--- src/rtl/mips_pkg.sv ---
// Shared MIPS front-end definitions: word width, reset PC, NOP encoding and
// the fetch-entry record buffered between fetch and decode.
package mips_pkg;

    localparam int WORD_W = 32;
    localparam logic [WORD_W-1:0] RESET_PC  = 32'd100;
    localparam logic [WORD_W-1:0] INSTR_NOP = 32'h0000_0000;

    typedef struct packed {
        logic [WORD_W-1:0] pc;
        logic [WORD_W-1:0] instr;
    } fetch_entry_t;

    // Sequential-successor address; wraps modulo 2^32.
    function automatic logic [WORD_W-1:0] pc_plus4(input logic [WORD_W-1:0] pc);
        return pc + WORD_W'(4);
    endfunction

endpackage

--- src/rtl/fq_storage.sv ---
// Fetch-queue entry array: one synchronous write port and one asynchronous
// read port. Contents are deliberately not reset.
module fq_storage
    import mips_pkg::*;
#(
    parameter int DEPTH = 4,
    parameter int AW    = $clog2(DEPTH)
) (
    input  logic          i_clock,
    input  logic          i_wr_en,
    input  logic [AW-1:0] i_wr_addr,
    input  fetch_entry_t  i_wr_data,
    input  logic [AW-1:0] i_rd_addr,
    output fetch_entry_t  o_rd_data
);

    fetch_entry_t r_mem [DEPTH];

    always_ff @(posedge i_clock) begin
        if (i_wr_en) begin
            r_mem[i_wr_addr] <= i_wr_data;
        end
    end

    assign o_rd_data = r_mem[i_rd_addr];

endmodule

--- src/rtl/fetch_queue.sv ---
// In-order instruction fetch queue between the PC/instruction memory and
// decode, with full back-pressure and a flush that discards all entries.
module fetch_queue
    import mips_pkg::*;
#(
    parameter int DEPTH = 4
) (
    input  logic                     clock,
    input  logic                     reset_n,
    input  logic [WORD_W-1:0]        pc_in,
    input  logic [WORD_W-1:0]        instr_in,
    input  logic                     fetch_valid,
    output logic                     fetch_ready,
    input  logic                     flush,
    output logic                     id_valid,
    output logic [WORD_W-1:0]        id_pc,
    output logic [WORD_W-1:0]        id_pc_plus4,
    output logic [WORD_W-1:0]        id_instr,
    input  logic                     id_ready,
    output logic [$clog2(DEPTH):0]   count
);

    localparam int AW = $clog2(DEPTH);
    localparam int CW = AW + 1;

    logic [AW-1:0] r_head;
    logic [AW-1:0] r_tail;
    logic [CW-1:0] r_count;

    logic          w_enq;
    logic          w_deq;
    fetch_entry_t  w_wr_entry;
    fetch_entry_t  w_head_entry;

    // Flush masks both handshakes so a redirect never commits a stale entry.
    assign fetch_ready = (r_count != CW'(DEPTH));
    assign id_valid    = (r_count != '0);
    assign w_enq       = fetch_valid && fetch_ready && !flush;
    assign w_deq       = id_valid && id_ready && !flush;

    assign w_wr_entry.pc    = pc_in;
    assign w_wr_entry.instr = instr_in;

    fq_storage #(
        .DEPTH (DEPTH),
        .AW    (AW)
    ) u_storage (
        .i_clock   (clock),
        .i_wr_en   (w_enq),
        .i_wr_addr (r_tail),
        .i_wr_data (w_wr_entry),
        .i_rd_addr (r_head),
        .o_rd_data (w_head_entry)
    );

    always_ff @(posedge clock or negedge reset_n) begin
        if (!reset_n) begin
            r_head  <= '0;
            r_tail  <= '0;
            r_count <= '0;
        end else if (flush) begin
            r_head  <= '0;
            r_tail  <= '0;
            r_count <= '0;
        end else begin
            if (w_enq) begin
                r_tail <= r_tail + AW'(1);
            end
            if (w_deq) begin
                r_head <= r_head + AW'(1);
            end
            case ({w_enq, w_deq})
                2'b10:   r_count <= r_count + CW'(1);
                2'b01:   r_count <= r_count - CW'(1);
                default: r_count <= r_count;
            endcase
        end
    end

    // An empty queue presents a NOP bubble so stale storage never looks like code.
    assign id_pc       = w_head_entry.pc;
    assign id_pc_plus4 = pc_plus4(w_head_entry.pc);
    assign id_instr    = id_valid ? w_head_entry.instr : INSTR_NOP;
    assign count       = r_count;

endmodule

--- config.mk ---
export PLATFORM = ihp-sg13g2
export DESIGN_NAME = fetch_queue
export DESIGN_NICKNAME = d
export VERILOG_FILES = /design/src/rtl/mips_pkg.sv /design/src/rtl/fq_storage.sv /design/src/rtl/fetch_queue.sv
export SDC_FILE = /design/constraint.sdc
export NUM_CORES = 1
export LEC_CHECK = 0
export BUFFER_PORTS_ARGS = -buffer_cell sg13g2_buf_1
export CAP_MARGIN = 10
export CORE_MARGIN = 30
export CORE_UTILIZATION = 50
export CTS_BUF_LIST = sg13g2_buf_4 sg13g2_buf_8
export DETAILED_ROUTE_END_ITERATION = 6
export HOLD_SLACK_MARGIN = 0.1
export PLACE_DENSITY_LB_ADDON = 0.3
export RECOVER_POWER = 50
export SLEW_MARGIN = 20
export SYNTH_ARGS = -nofsm -noshare
export SYNTH_HDL_FRONTEND = slang
export SYNTH_SLANG_ARGS = --single-unit
--- constraint.sdc ---
create_clock -name clock -period 2.3 [get_ports clock]
set_clock_uncertainty 0.15 [all_clocks]
set_input_delay 0.46 -clock clock [delete_from_list [all_inputs] [get_ports clock]]
set_output_delay 0.46 -clock clock [all_outputs]
set_load 0.01 [all_outputs]
# Word level (Yosys, flattened, before mapping)

Memories as Yosys holds them, arrays and structs flattened.
Index checks and enable logic that the tools add are counted.

Register bits after elaboration: 7
Bits in writable memories: 256
Input bits: 69
Output and inout bits: 101
Logic and storage cells: 30
Memories kept: 1

Memory list:

| memory          | words | width | rd ports | clocked after memory_dff | wr ports | line             | source |
|---|---|---|---|---|---|---|---|
| u_storage.r_mem | 4     | 64    | 1        | 0                        | 1        | fq_storage.sv:17 | `fetch_entry_t r_mem [DEPTH];` |

Add/sub/neg operators: 5
Eq/ne operators: 3
Muxes and demuxes: 9
Reduce and logical (&&, ||, !) cells: 9

Operators by type and width:

| operator                | number |
|---|---|
| $add A32 B3 Y32 const B | 1 |
| $mux W32                | 1 |
| $mux W2                 | 4 |
| $pmux W3 S2             | 1 |
| $reduce_bool A3 Y1      | 2 |
| $add A2 B1 Y2 const B   | 2 |
| $logic_and A1 B1 Y1     | 4 |
| $reduce_bool A2 Y1      | 2 |
| $add A3 B1 Y3 const B   | 1 |
| $mux W3                 | 1 |
| $ne A3 B3 Y1 const B    | 1 |
| $sub A3 B1 Y3 const B   | 1 |
| $eq A2 B1 Y1 const B    | 1 |
| $eq A2 B2 Y1 const B    | 1 |
| $mux W1                 | 2 |
| $logic_not A1 Y1        | 1 |

# Longest topological paths before layout

Gate-level depths: netlist (run 1).

Word-level depth: 6
Depth in mapped cells: 10
Mapped depth without buffers: 5

# By module

Synthesis (run 1) repeated with hierarchy kept, for this count alone.

Cell total of the unflattened synthesis: 795
Area total of the unflattened synthesis: 23053.8 um^2

Modules (own cells, without submodules):

| module      | times used | cells each | area each (um^2) | sequential area each (um^2) |
|---|---|---|---|---|
| fq_storage  | 1          | 625        | 20989.0          | 12541.1 |
| fetch_queue | 1          | 170        | 2064.8           | 342.9 |

# Worst setup path after synthesis (run 1)

Ideal clock, no wire load.

Kind: register to output
From: reg r_head[0]
To: out id_pc_plus4[30]
Data arrival time: 1415 ps
Data required time: 1690 ps
Path slack: 275 ps
Cell stages (with the launch flop): 10
Path buffers: 4
Cells stage by stage: dfrbpq_1 > buf_16 > buf_16 > buf_16 > mux4_1 > and4_1 > buf_2 > and4_1 > nand4_1 > xnor2_1

Word-level cells in the longest chain between the ends: 2

RTL lines:

| element                | line              | source |
|---|---|---|
| from (decl)            | fetch_queue.sv:26 | `logic [AW-1:0] r_head;` |
| from (signal assigned) | fetch_queue.sv:70 | `r_head <= r_head + AW'(1);` |
| $mem_v2 Z4 W64         | -                 |  |
| named net id_pc[19]    | fetch_queue.sv:16 | `output logic [WORD_W-1:0] id_pc,` |
| $add A32 B3 Y32        | mips_pkg.sv:16    | `return pc + WORD_W'(4);` |
| to (decl)              | fetch_queue.sv:17 | `output logic [WORD_W-1:0] id_pc_plus4,` |

The timed path passes the listed nets, and every way through them passes these cells.

# Final worst setup path (run 1)

From: reg r_head[0]
To: out id_pc_plus4[24]

Word-level cells in the longest chain between the ends: 2

RTL lines:

| element         | line |
|---|---|
| $mem_v2 Z4 W64  | - |
| $add A32 B3 Y32 | mips_pkg.sv:16 |

Every way passes these cells.

==> out/metrics.yaml, run 1 <==
die:
  rows: 55
  core_mm2: 0.0437
  die-height_um: 271
  io_pins: 170
  tapcell.inserted: 0
  fp.dieArea_mm2: 0.0733
  start_util_pct: 50.8
  die_x_um: 271
final_layout:
  diodes: 0
  nFillCells: 2089
  drive_gt1_share_pct: 8.89
  fin_nets: 1391
  syn_to_final_growth_pct: 21.5
timing:
  slew_violations: 0
  rsz0062_at_grt: "yes"
  finalHoldViolations: 0
  maxSlewHeadroom_pct: 88.9
  timing.final.ws_setup_ns: -0.0584
  period_minus_slack_ns: 2.36
  hold_ws_ns: 0.166
  worstMarginPinSlew_ns: 0.280
  period_share_pct: 103
  drv_fanout: 0
  setup_violations: 17
  max_freq_mhz: 424
critical_path:
  crit_arrival_ns: 1.75
  worst-path-max-fanout: 8
  required_ns: 1.69
  start_kind: "register"
  critPathKind: "register to output port"
  worst_setup_path_end_kind: "output port"
grt:
  track_usage_pct: 7.24
  grt_start_max_net_pins: 9
  grt.overflow.total: 0
  grt_antenna_before_repair: 0
  grt_pass1_wl_um: 61300
  grt_pass1_vias: 8331
placement:
  gp_congestion: 0.554
  hpwl_um: 31900
  numPortBuffers: 169
pwr:
  totalPowerFinal_mw: 13.1
  irDropWorstVdd_v: 0.00555
  powerDensity_mw_per_mm2: 485
  power_leakage_nw: 1220
hold_path:
  hold_path_class: "register to register"
synth:
  syn_avg_cell_area_um2: 28.2
  ys_seq_area_share_pct: 58.0
  ys_types: 30
  netlist_area_mm2: 0.0222
  syn_inst: 789
  ys.warnings.count: 1
  synth-seq-cells: 263
clock_tree:
  ctsHtreeMaxLevel: 3
  cts.clk_slew.worst_paths_ns: 0.03
  ctsRootBufferMaster: "buf_8"
  numClockSinks: 263
  insertion_delay_ns: 0.28
  cts_tree: "done"
  numCtsBuffers: 42
  clockBufferDepth: 3
outcome:
  violations: "setup timing"
  status: "finished, violations left"
drt:
  routedWlPerCell_um: 31.0
  wirelength_um: 41100
  num_vias: 7444
  drc: 0
  ant_nets: 0
  drt-pass1-iter-count: 4
  dr.first_iter.drc_count: 256
  routed_via_density: 5.61
run:
  drv_cap: 0
-- power breakdown --
group          internal (mW)  total (mW)  switching (mW)
Combinational           1.30        2.19           0.891
Sequential              7.78        8.20           0.419
Clock                   1.57        2.71            1.14
Total                   10.6        13.1            2.45
-- what timing repair did --
item                       in CTS  in global routing
setup buffers                  35                  8
hold buffers                    0                  0
setup endpoints to repair      50                 39
resized for setup              39                 17
pin swaps                      12                 10
-- placed cells by master (no fill, tap or decap), drive strengths merged, types with 2 or more instances in the layout --
master,count
xnor2,27
tiehi,256
nand4,12
and4,6
mux4,64
xor2,6
nor3,2
dfrbpq,263
nand2,12
nand3,10
nor4,4
mux2,257
a21oi,3
nor2,6
buf,342
inv,6
or3,2
o21ai,3
and2,42
-- area by class of cell --
class	count	area, µm²	share of cell area, %
sequential	263	12900	47.7
multi-input combinational	461	8620	31.9
timing repair buffer	293	2430	9.02
tie	256	1860	6.88
clock buffer	49	1160	4.28
inverter	5	27.2	0.101
clock inverter	1	5.44	0.0202
-- cells by family (layout without fill, tap and decap cells) --
group	after synthesis	after routing	synth area share, %
xor+xnor	33	33	2.16
simple gates	101	101	4.39
compound gates	6	6	0.245
flops	263	263	58.0
buf+inv	64	348	3.22
mux	321	321	32.0
other cells	1	256	0.0327
-- synth_stat cells, drive strengths merged --
| master | count | area [µm²] |
|---|---|---|
| nand3b | 1 | 12.7 |
| a21oi | 3 | 27.2 |
| or2 | 1 | 9.07 |
| mux2 | 257 | 4660 |
| and3 | 1 | 12.7 |
| nand4 | 12 | 131 |
| dfrbpq | 263 | 12900 |
| xor2 | 6 | 87.1 |
| tiehi | 1 | 7.26 |
| nand2b | 1 | 9.07 |
| nand2 | 12 | 87.1 |
| nor3 | 2 | 25.4 |
| or4 | 1 | 14.5 |
| and2 | 42 | 381 |
| inv | 5 | 27.2 |
| nor4 | 4 | 43.5 |
| buf | 59 | 688 |
| nor2 | 6 | 47.2 |
| o21ai | 3 | 27.2 |
| mux4 | 64 | 2440 |
| nand3 | 10 | 90.7 |
| and4 | 6 | 87.1 |
| xnor2 | 27 | 392 |
| or3 | 2 | 25.4 |
-- through the flow --
stage	cell area [µm²]	setup TNS, ns	instances	util [%]	worst slack [ns]
after floorplan	24100	0	1044	-	0.275
after global placement	25400	0	1237	58.1	0.0723
after detailed placement	25400	0	1237	58.1	0.0286
after CTS	26900	-0.658	1322	61.7	-0.0914
after global routing	27000	-2.67	1328	61.8	-0.183
final	27000	-0.433	1328	61.8	-0.0584
-- flip-flops by register name, summed over array words and instances (netlist names) --
signal / flops
u_storage.r_mem: 256
count: 3
r_head: 2
r_tail: 2
-- worst max-delay path, stage by stage (launching register included) --
cell      delay (ns)
dfrbpq_2        0.22
buf_16          0.10
buf_8           0.09
mux4_1          0.22
and2_2          0.13
and4_2          0.24
buf_8           0.11
nand4_1         0.14
xnor2_1         0.13
buf_2           0.09
-- per-layer routing --
metal	GRT usage [%]	part of all wire, %	up-vias	routed length (µm)
Metal1	-	-	4009	-
Metal2	17.7	54	3382	22300
Metal3	11.8	45	53	18500
Metal4	0	0.85	0	349
Metal5	0	0	-	0
-- worst paths after layout --
kind | slack, ns | startpoint | end | cells after the start
worst max-delay path | -0.06 | r_head[0] | id_pc_plus4[24] | 9
worst min-delay path | 0.17 | u_storage.r_mem[1][35] | u_storage.r_mem[1][35] | 1
worst max register to register | 0.34 | count[0] | u_storage.r_mem[0][9] | 7
worst min register to register | 0.17 | u_storage.r_mem[1][35] | u_storage.r_mem[1][35] | 1
max in group asynchronous | 1.62 | reset_n | r_tail[1] | 1
min in group asynchronous | 0.35 | reset_n | r_head[0] | 1
Power figures use the tool's default switching activity.
==> inputs of run 2 (changes only) <==
--- a/config.mk
+++ b/config.mk
@@ -7,8 +7,10 @@
 export LEC_CHECK = 0
 export BUFFER_PORTS_ARGS = -buffer_cell sg13g2_buf_1
 export CAP_MARGIN = 10
+export CELL_PAD_IN_SITES_DETAIL_PLACEMENT = 0
+export CELL_PAD_IN_SITES_GLOBAL_PLACEMENT = 2
 export CORE_MARGIN = 30
-export CORE_UTILIZATION = 50
+export CORE_UTILIZATION = 45
 export CTS_BUF_LIST = sg13g2_buf_4 sg13g2_buf_8
 export DETAILED_ROUTE_END_ITERATION = 6
 export HOLD_SLACK_MARGIN = 0.1
==> out/metrics.yaml, run 2 (same netlist as run 1, synthesis figures left out) <==
run:
  drv_cap: 0
clock_tree:
  cts_tree: "done"
  insertion_delay_ns: 0.28
  cts.clk_slew.worst_paths_ns: 0.03
  numClockSinks: 263
  numCtsBuffers: 42
  clockBufferDepth: 3
  ctsHtreeMaxLevel: 3
  ctsRootBufferMaster: "buf_8"
  cts_hold_buf: 0
critical_path:
  critPathKind: "register to output port"
  worst-path-max-fanout: 6
  slowest_stage: "and4_2"
  crit_path_cell_trace: "buf_8 -> mux4_1 -> and4_1 -> and4_2 -> buf_2 -> nand4_1 -> xnor2_1 -> buf_2"
  required_ns: 1.69
  start_kind: "register"
  timing.rr.start: "count[2]"
  crit_family: "simple AND/OR/NAND/NOR gates"
  path_buf_inv: 3
  crit_arrival_ns: 1.76
  crit_top_cell: "buf_2"
  startpoint: "r_head[0]"
  worst_setup_path_end_kind: "output port"
  cp_slowest_stage_delay_ns: 0.29
final_layout:
  syn_to_final_growth_pct: 21.7
  nFillCells: 2524
  layout_common_cells: "dfrbpq_1, mux2_1, tiehi"
  mostFrequentLayoutCell: "dfrbpq_1"
  diodes: 0
  largest_register_ffs: 256
  fin_util_pct: 55.6
  fin_nets: 1392
  regMostFlops: "u_storage.r_mem"
  drive_gt1_share_pct: 8.73
pwr:
  totalPowerFinal_mw: 13.1
  irDropWorstVdd_v: 0.00609
  power_leakage_nw: 1520
  powerDensity_mw_per_mm2: 485
outcome:
  status: "finished, violations left"
  violations: "setup timing"
grt:
  track_usage_pct: 6.83
  grt_antenna_before_repair: 0
  grt_use_metal2_pct: 16.1
  grt_pass1_vias: 8434
  grtUsagemetal3_pct: 11.7
  grtUsagemetal4_pct: 0
  grt-busiest-layer: "Metal2"
  grt.overflow.total: 0
  grt_pass1_wl_um: 63000
  grt_start_max_net_pins: 9
timing:
  period_share_pct: 103
  finalHoldViolations: 0
  rsz0062_at_grt: "yes"
  slew_violations: 0
  worstMarginPinSlew_ns: 0.303
  maxSlewHeadroom_pct: 87.9
  setup-tns-final_ns: -0.516
  drv_fanout: 0
  max_freq_mhz: 422
  period_minus_slack_ns: 2.37
  timing.final.ws_setup_ns: -0.0698
  setup_violations: 15
die:
  die-height_um: 282
  start_util_pct: 45.7
  io_pins: 170
  rows: 58
  die_x_um: 282
  fp.dieArea_mm2: 0.0796
  core_mm2: 0.0486
  tapcell.inserted: 0
drt:
  dr.first_iter.drc_count: 251
  wirelength_um: 41900
  ant_nets: 0
  drt-pass1-iter-count: 4
  num_vias: 7352
  drc: 0
  routed_via_density: 5.53
  routedWlPerCell_um: 31.6
placement:
  hpwl_um: 32700
  gp_congestion: 0.552
  numPortBuffers: 169
hold_path:
  hp-start: "u_storage.r_mem[0][53]"
  hold_path_class: "register to register"
[run 2: changes by cell type in the layout (fill, tap and decap cells not counted), sizes merged]
cell,change
buf,+1
[run 2: final timing paths]
path / to / slack (ns) / depth (start not counted)
setup / recovery: id_pc_plus4[23] / -0.07 / 8
min in group asynchronous: r_head[0] / 0.37 / 1
setup reg to reg: u_storage.r_mem[3][25] / 0.36 / 7
hold / removal: u_storage.r_mem[0][53] / 0.17 / 1
max in group asynchronous: count[0] / 1.61 / 1
hold reg to reg: u_storage.r_mem[0][53] / 0.17 / 1
[run 2: worst reg2reg max path, stage by stage (launching register included)]
cell and delay [ns]:
dfrbpq_1 0.23, inv_1 0.07, or3_1 0.16, nand2_1 0.14, or4_1 0.26, buf_1 0.30, buf_1 0.29, mux2_1 0.22
[run 2: what timing repair did]
action	CTS	global route
resized for setup	46	18
pin swaps	14	11
endpoints found under the setup margin	47	41
setup buffers	17	8
[run 2: metal layers]
layer / wire [µm] / vias to the layer above
Metal5: 0 / -
Metal2: 21900 / 3322
Metal4: 176 / 0
Metal1: - / 4004
Metal3: 19900 / 26
[run 2: power breakdown]
part | switching (mW) | total, mW | internal (mW)
logic | 0.893 | 2.19 | 1.30
clock network | 1.15 | 2.72 | 1.57
registers | 0.405 | 8.19 | 7.78
[run 2: cell type report]
type                    instances  area (µm²)  area share, %
repair buffers                294        2480           9.17
multi-input cells             461        8620           31.9
clock inverters                 1        5.44         0.0201
inverters                       5        27.2          0.101
tie cells                     256        1860           6.87
clock buffers                  49        1160           4.28
flip-flops and latches        263       12900           47.7
[run 2: stage by stage]
| step | setup WS [ns] | hold WS (ns) | std cells | area, µm² |
|---|---|---|---|---|
| after floorplan | 0.275 | 0.149 | 1044 | 24100 |
| after global placement | 0.0987 | 0.158 | 1255 | 25500 |
| after detailed placement | 0.0502 | 0.159 | 1255 | 25500 |
| after CTS | -0.101 | 0.169 | 1322 | 27000 |
| after global routing | -0.212 | 0.175 | 1329 | 27000 |
| final | -0.0698 | 0.167 | 1329 | 27000 |
==> inputs of run 3 (changes only) <==
--- a/config.mk
+++ b/config.mk
@@ -16,6 +16,7 @@
 export HOLD_SLACK_MARGIN = 0.1
 export PLACE_DENSITY_LB_ADDON = 0.3
 export RECOVER_POWER = 50
+export SETUP_SLACK_MARGIN = 0.05
 export SLEW_MARGIN = 20
 export SYNTH_ARGS = -nofsm -noshare
 export SYNTH_HDL_FRONTEND = slang
==> constraint.sdc (replaced) <==
create_clock -name clock -period 2.3 [get_ports clock]
set_clock_uncertainty 0.15 [all_clocks]
set_input_delay 0.115 -clock clock [delete_from_list [all_inputs] [get_ports clock]]
set_output_delay 0.115 -clock clock [all_outputs]
set_load 0.01 [all_outputs]
==> out/metrics.yaml, run 3 (same netlist as run 1, synthesis figures left out) <==
critical_path:
  critPathKind: "register to output port"
  crit_top_cell: "buf_1"
  crit_arrival_ns: 1.86
  crit_family: "buffers and inverters"
  start_kind: "register"
  crit_path_cell_trace: "buf_4 -> buf_4 -> buf_1 -> buf_1 -> mux4_1 -> and2_1 -> buf_1"
  slowest_stage: "buf_1"
  worst-path-max-fanout: 8
  cp_slowest_stage_delay_ns: 0.31
  required_ns: 2.04
  path_buf_inv: 5
  worst_setup_path_end_kind: "output port"
drt:
  drc: 0
  dr.first_iter.drc_count: 188
  ant_nets: 0
  wirelength_um: 41300
  num_vias: 7491
  routed_via_density: 5.44
  wl_metal4_um: 210
  wl_metal2_um: 21500
  drt-pass1-iter-count: 4
  wl_metal3_um: 19600
  routedWlPerCell_um: 30.0
placement:
  post-place-ws_ns: 0.211
  place_inst: 1231
  numPortBuffers: 169
  hpwl_um: 31800
  gp_congestion: 0.548
clock_tree:
  numClockSinks: 263
  cts_tree: "done"
  cts.clk_slew.worst_paths_ns: 0.03
  numCtsBuffers: 42
  insertion_delay_ns: 0.28
  ctsRootBufferMaster: "buf_8"
  ctsHtreeMaxLevel: 3
  clockBufferDepth: 3
timing:
  max_freq_mhz: 470
  setup-tns-final_ns: 0
  period_minus_slack_ns: 2.13
  worstMarginPinSlew_ns: 0.321
  timing.final.ws_setup_ns: 0.171
  slew_violations: 0
  rsz0062_at_grt: "yes"
  drv_fanout: 0
  hold_ws_ns: 0.166
  finalHoldViolations: 0
  setup_violations: 0
  period_share_pct: 92.6
  maxSlewHeadroom_pct: 87.2
final_layout:
  nFillCells: 2487
  mostFrequentLayoutCell: "dfrbpq_1"
  diodes: 0
  regMostFlops: "u_storage.r_mem"
  drive_gt1_share_pct: 5.45
  syn_to_final_growth_pct: 24.9
  seq_area_mm2: 0.0129
  layout_common_cells: "dfrbpq_1, mux2_1, tiehi"
  fin_cells: 1377
  largest_register_ffs: 256
  fin_nets: 1440
  multi_input_area_mm2: 0.00862
pwr:
  p_sw_share_pct: 18.7
  irDropWorstVdd_v: 0.00349
  totalPowerFinal_mw: 13.1
  power_leakage_nw: 1480
  power_frac_seq_pct: 62.5
  pwr-share-clk_pct: 20.9
  powerDensity_mw_per_mm2: 472
  combPwrFrac_pct: 16.6
  p_switching_mw: 2.44
  p_int_mw: 10.6
die:
  start_util_pct: 45.7
  io_pins: 170
  die_x_um: 282
  die-height_um: 282
  tapcell.inserted: 0
  fp.dieArea_mm2: 0.0796
  rows: 58
  core_mm2: 0.0486
grt:
  grt.overflow.total: 0
  track_usage_pct: 6.71
  grt_start_max_net_pins: 9
  grt_antenna_before_repair: 0
  grt_pass1_wl_um: 62400
  grt_pass1_vias: 8416
run:
  drv_cap: 0
hold_path:
  hold_path_class: "register to register"
outcome:
  status: "finished, final reports clean"
-- run 3: cell count changes in the layout (fill, tap and decap cells not counted), moves of 12 or more --
cell           previous run  this run
buf_1                   234       253
dlygate4sd3_1             0        69
buf_8                    63        51
buf_2                    40        13
-- run 3: area by class of cell --
| type | instances | area share, % |
|---|---|---|
| sequential | 263 | 46.4 |
| multi-input combinational | 461 | 31.1 |
| timing repair buffer | 342 | 11.5 |
| tie | 256 | 6.70 |
| clock buffer | 49 | 4.16 |
| inverter | 5 | 0.0981 |
| clock inverter | 1 | 0.0196 |
-- run 3: timing repair --
item	CTS	global route
setup buffers	4	23
pin swaps	4	6
setup endpoints to repair	23	17
hold endpoints to repair	270	0
hold buffers	69	0
resized for setup	14	6
-- run 3: power groups by stage --
stage / combinational [mW] / clock (mW) / sequential [mW]
2_1_floorplan: 1.55 / 0 / 8.09
3_3_place_gp: 2.06 / 0 / 8.25
3_5_place_dp: 2.08 / 0 / 8.26
4_1_cts: 2.19 / 2.78 / 8.20
5_1_grt: 2.39 / 2.93 / 8.28
6_report: 2.17 / 2.73 / 8.18
-- run 3: final timing paths --
check	start	end	slack [ns]	depth (start not counted)
worst max register to register	count[0]	u_storage.r_mem[1][35]	0.31	7
worst min-delay path	u_storage.r_mem[0][45]	u_storage.r_mem[0][45]	0.17	1
worst min register to register	u_storage.r_mem[0][45]	u_storage.r_mem[0][45]	0.17	1
min in group asynchronous	reset_n	r_head[0]	0.40	2
max in group asynchronous	reset_n	r_tail[1]	1.58	2
worst max-delay path	r_head[0]	id_instr[27]	0.17	7
-- run 3: stage by stage --
stage | area (µm²) | util [%]
6_report | 27800 | 57.1
5_1_grt | 27800 | 57.1
4_1_cts | 27600 | 56.7
3_5_place_dp | 25200 | 51.9
3_3_place_gp | 25200 | 51.9
2_1_floorplan | 24100 | -
-- run 3: routing by layer --
layer	part of all wire [%]	global-route usage [%]	vias up
Metal2	52	15.7	3368
Metal1	-	-	4094
Metal3	48	11.6	29
Metal5	0	0	-
Metal4	0.51	0	0
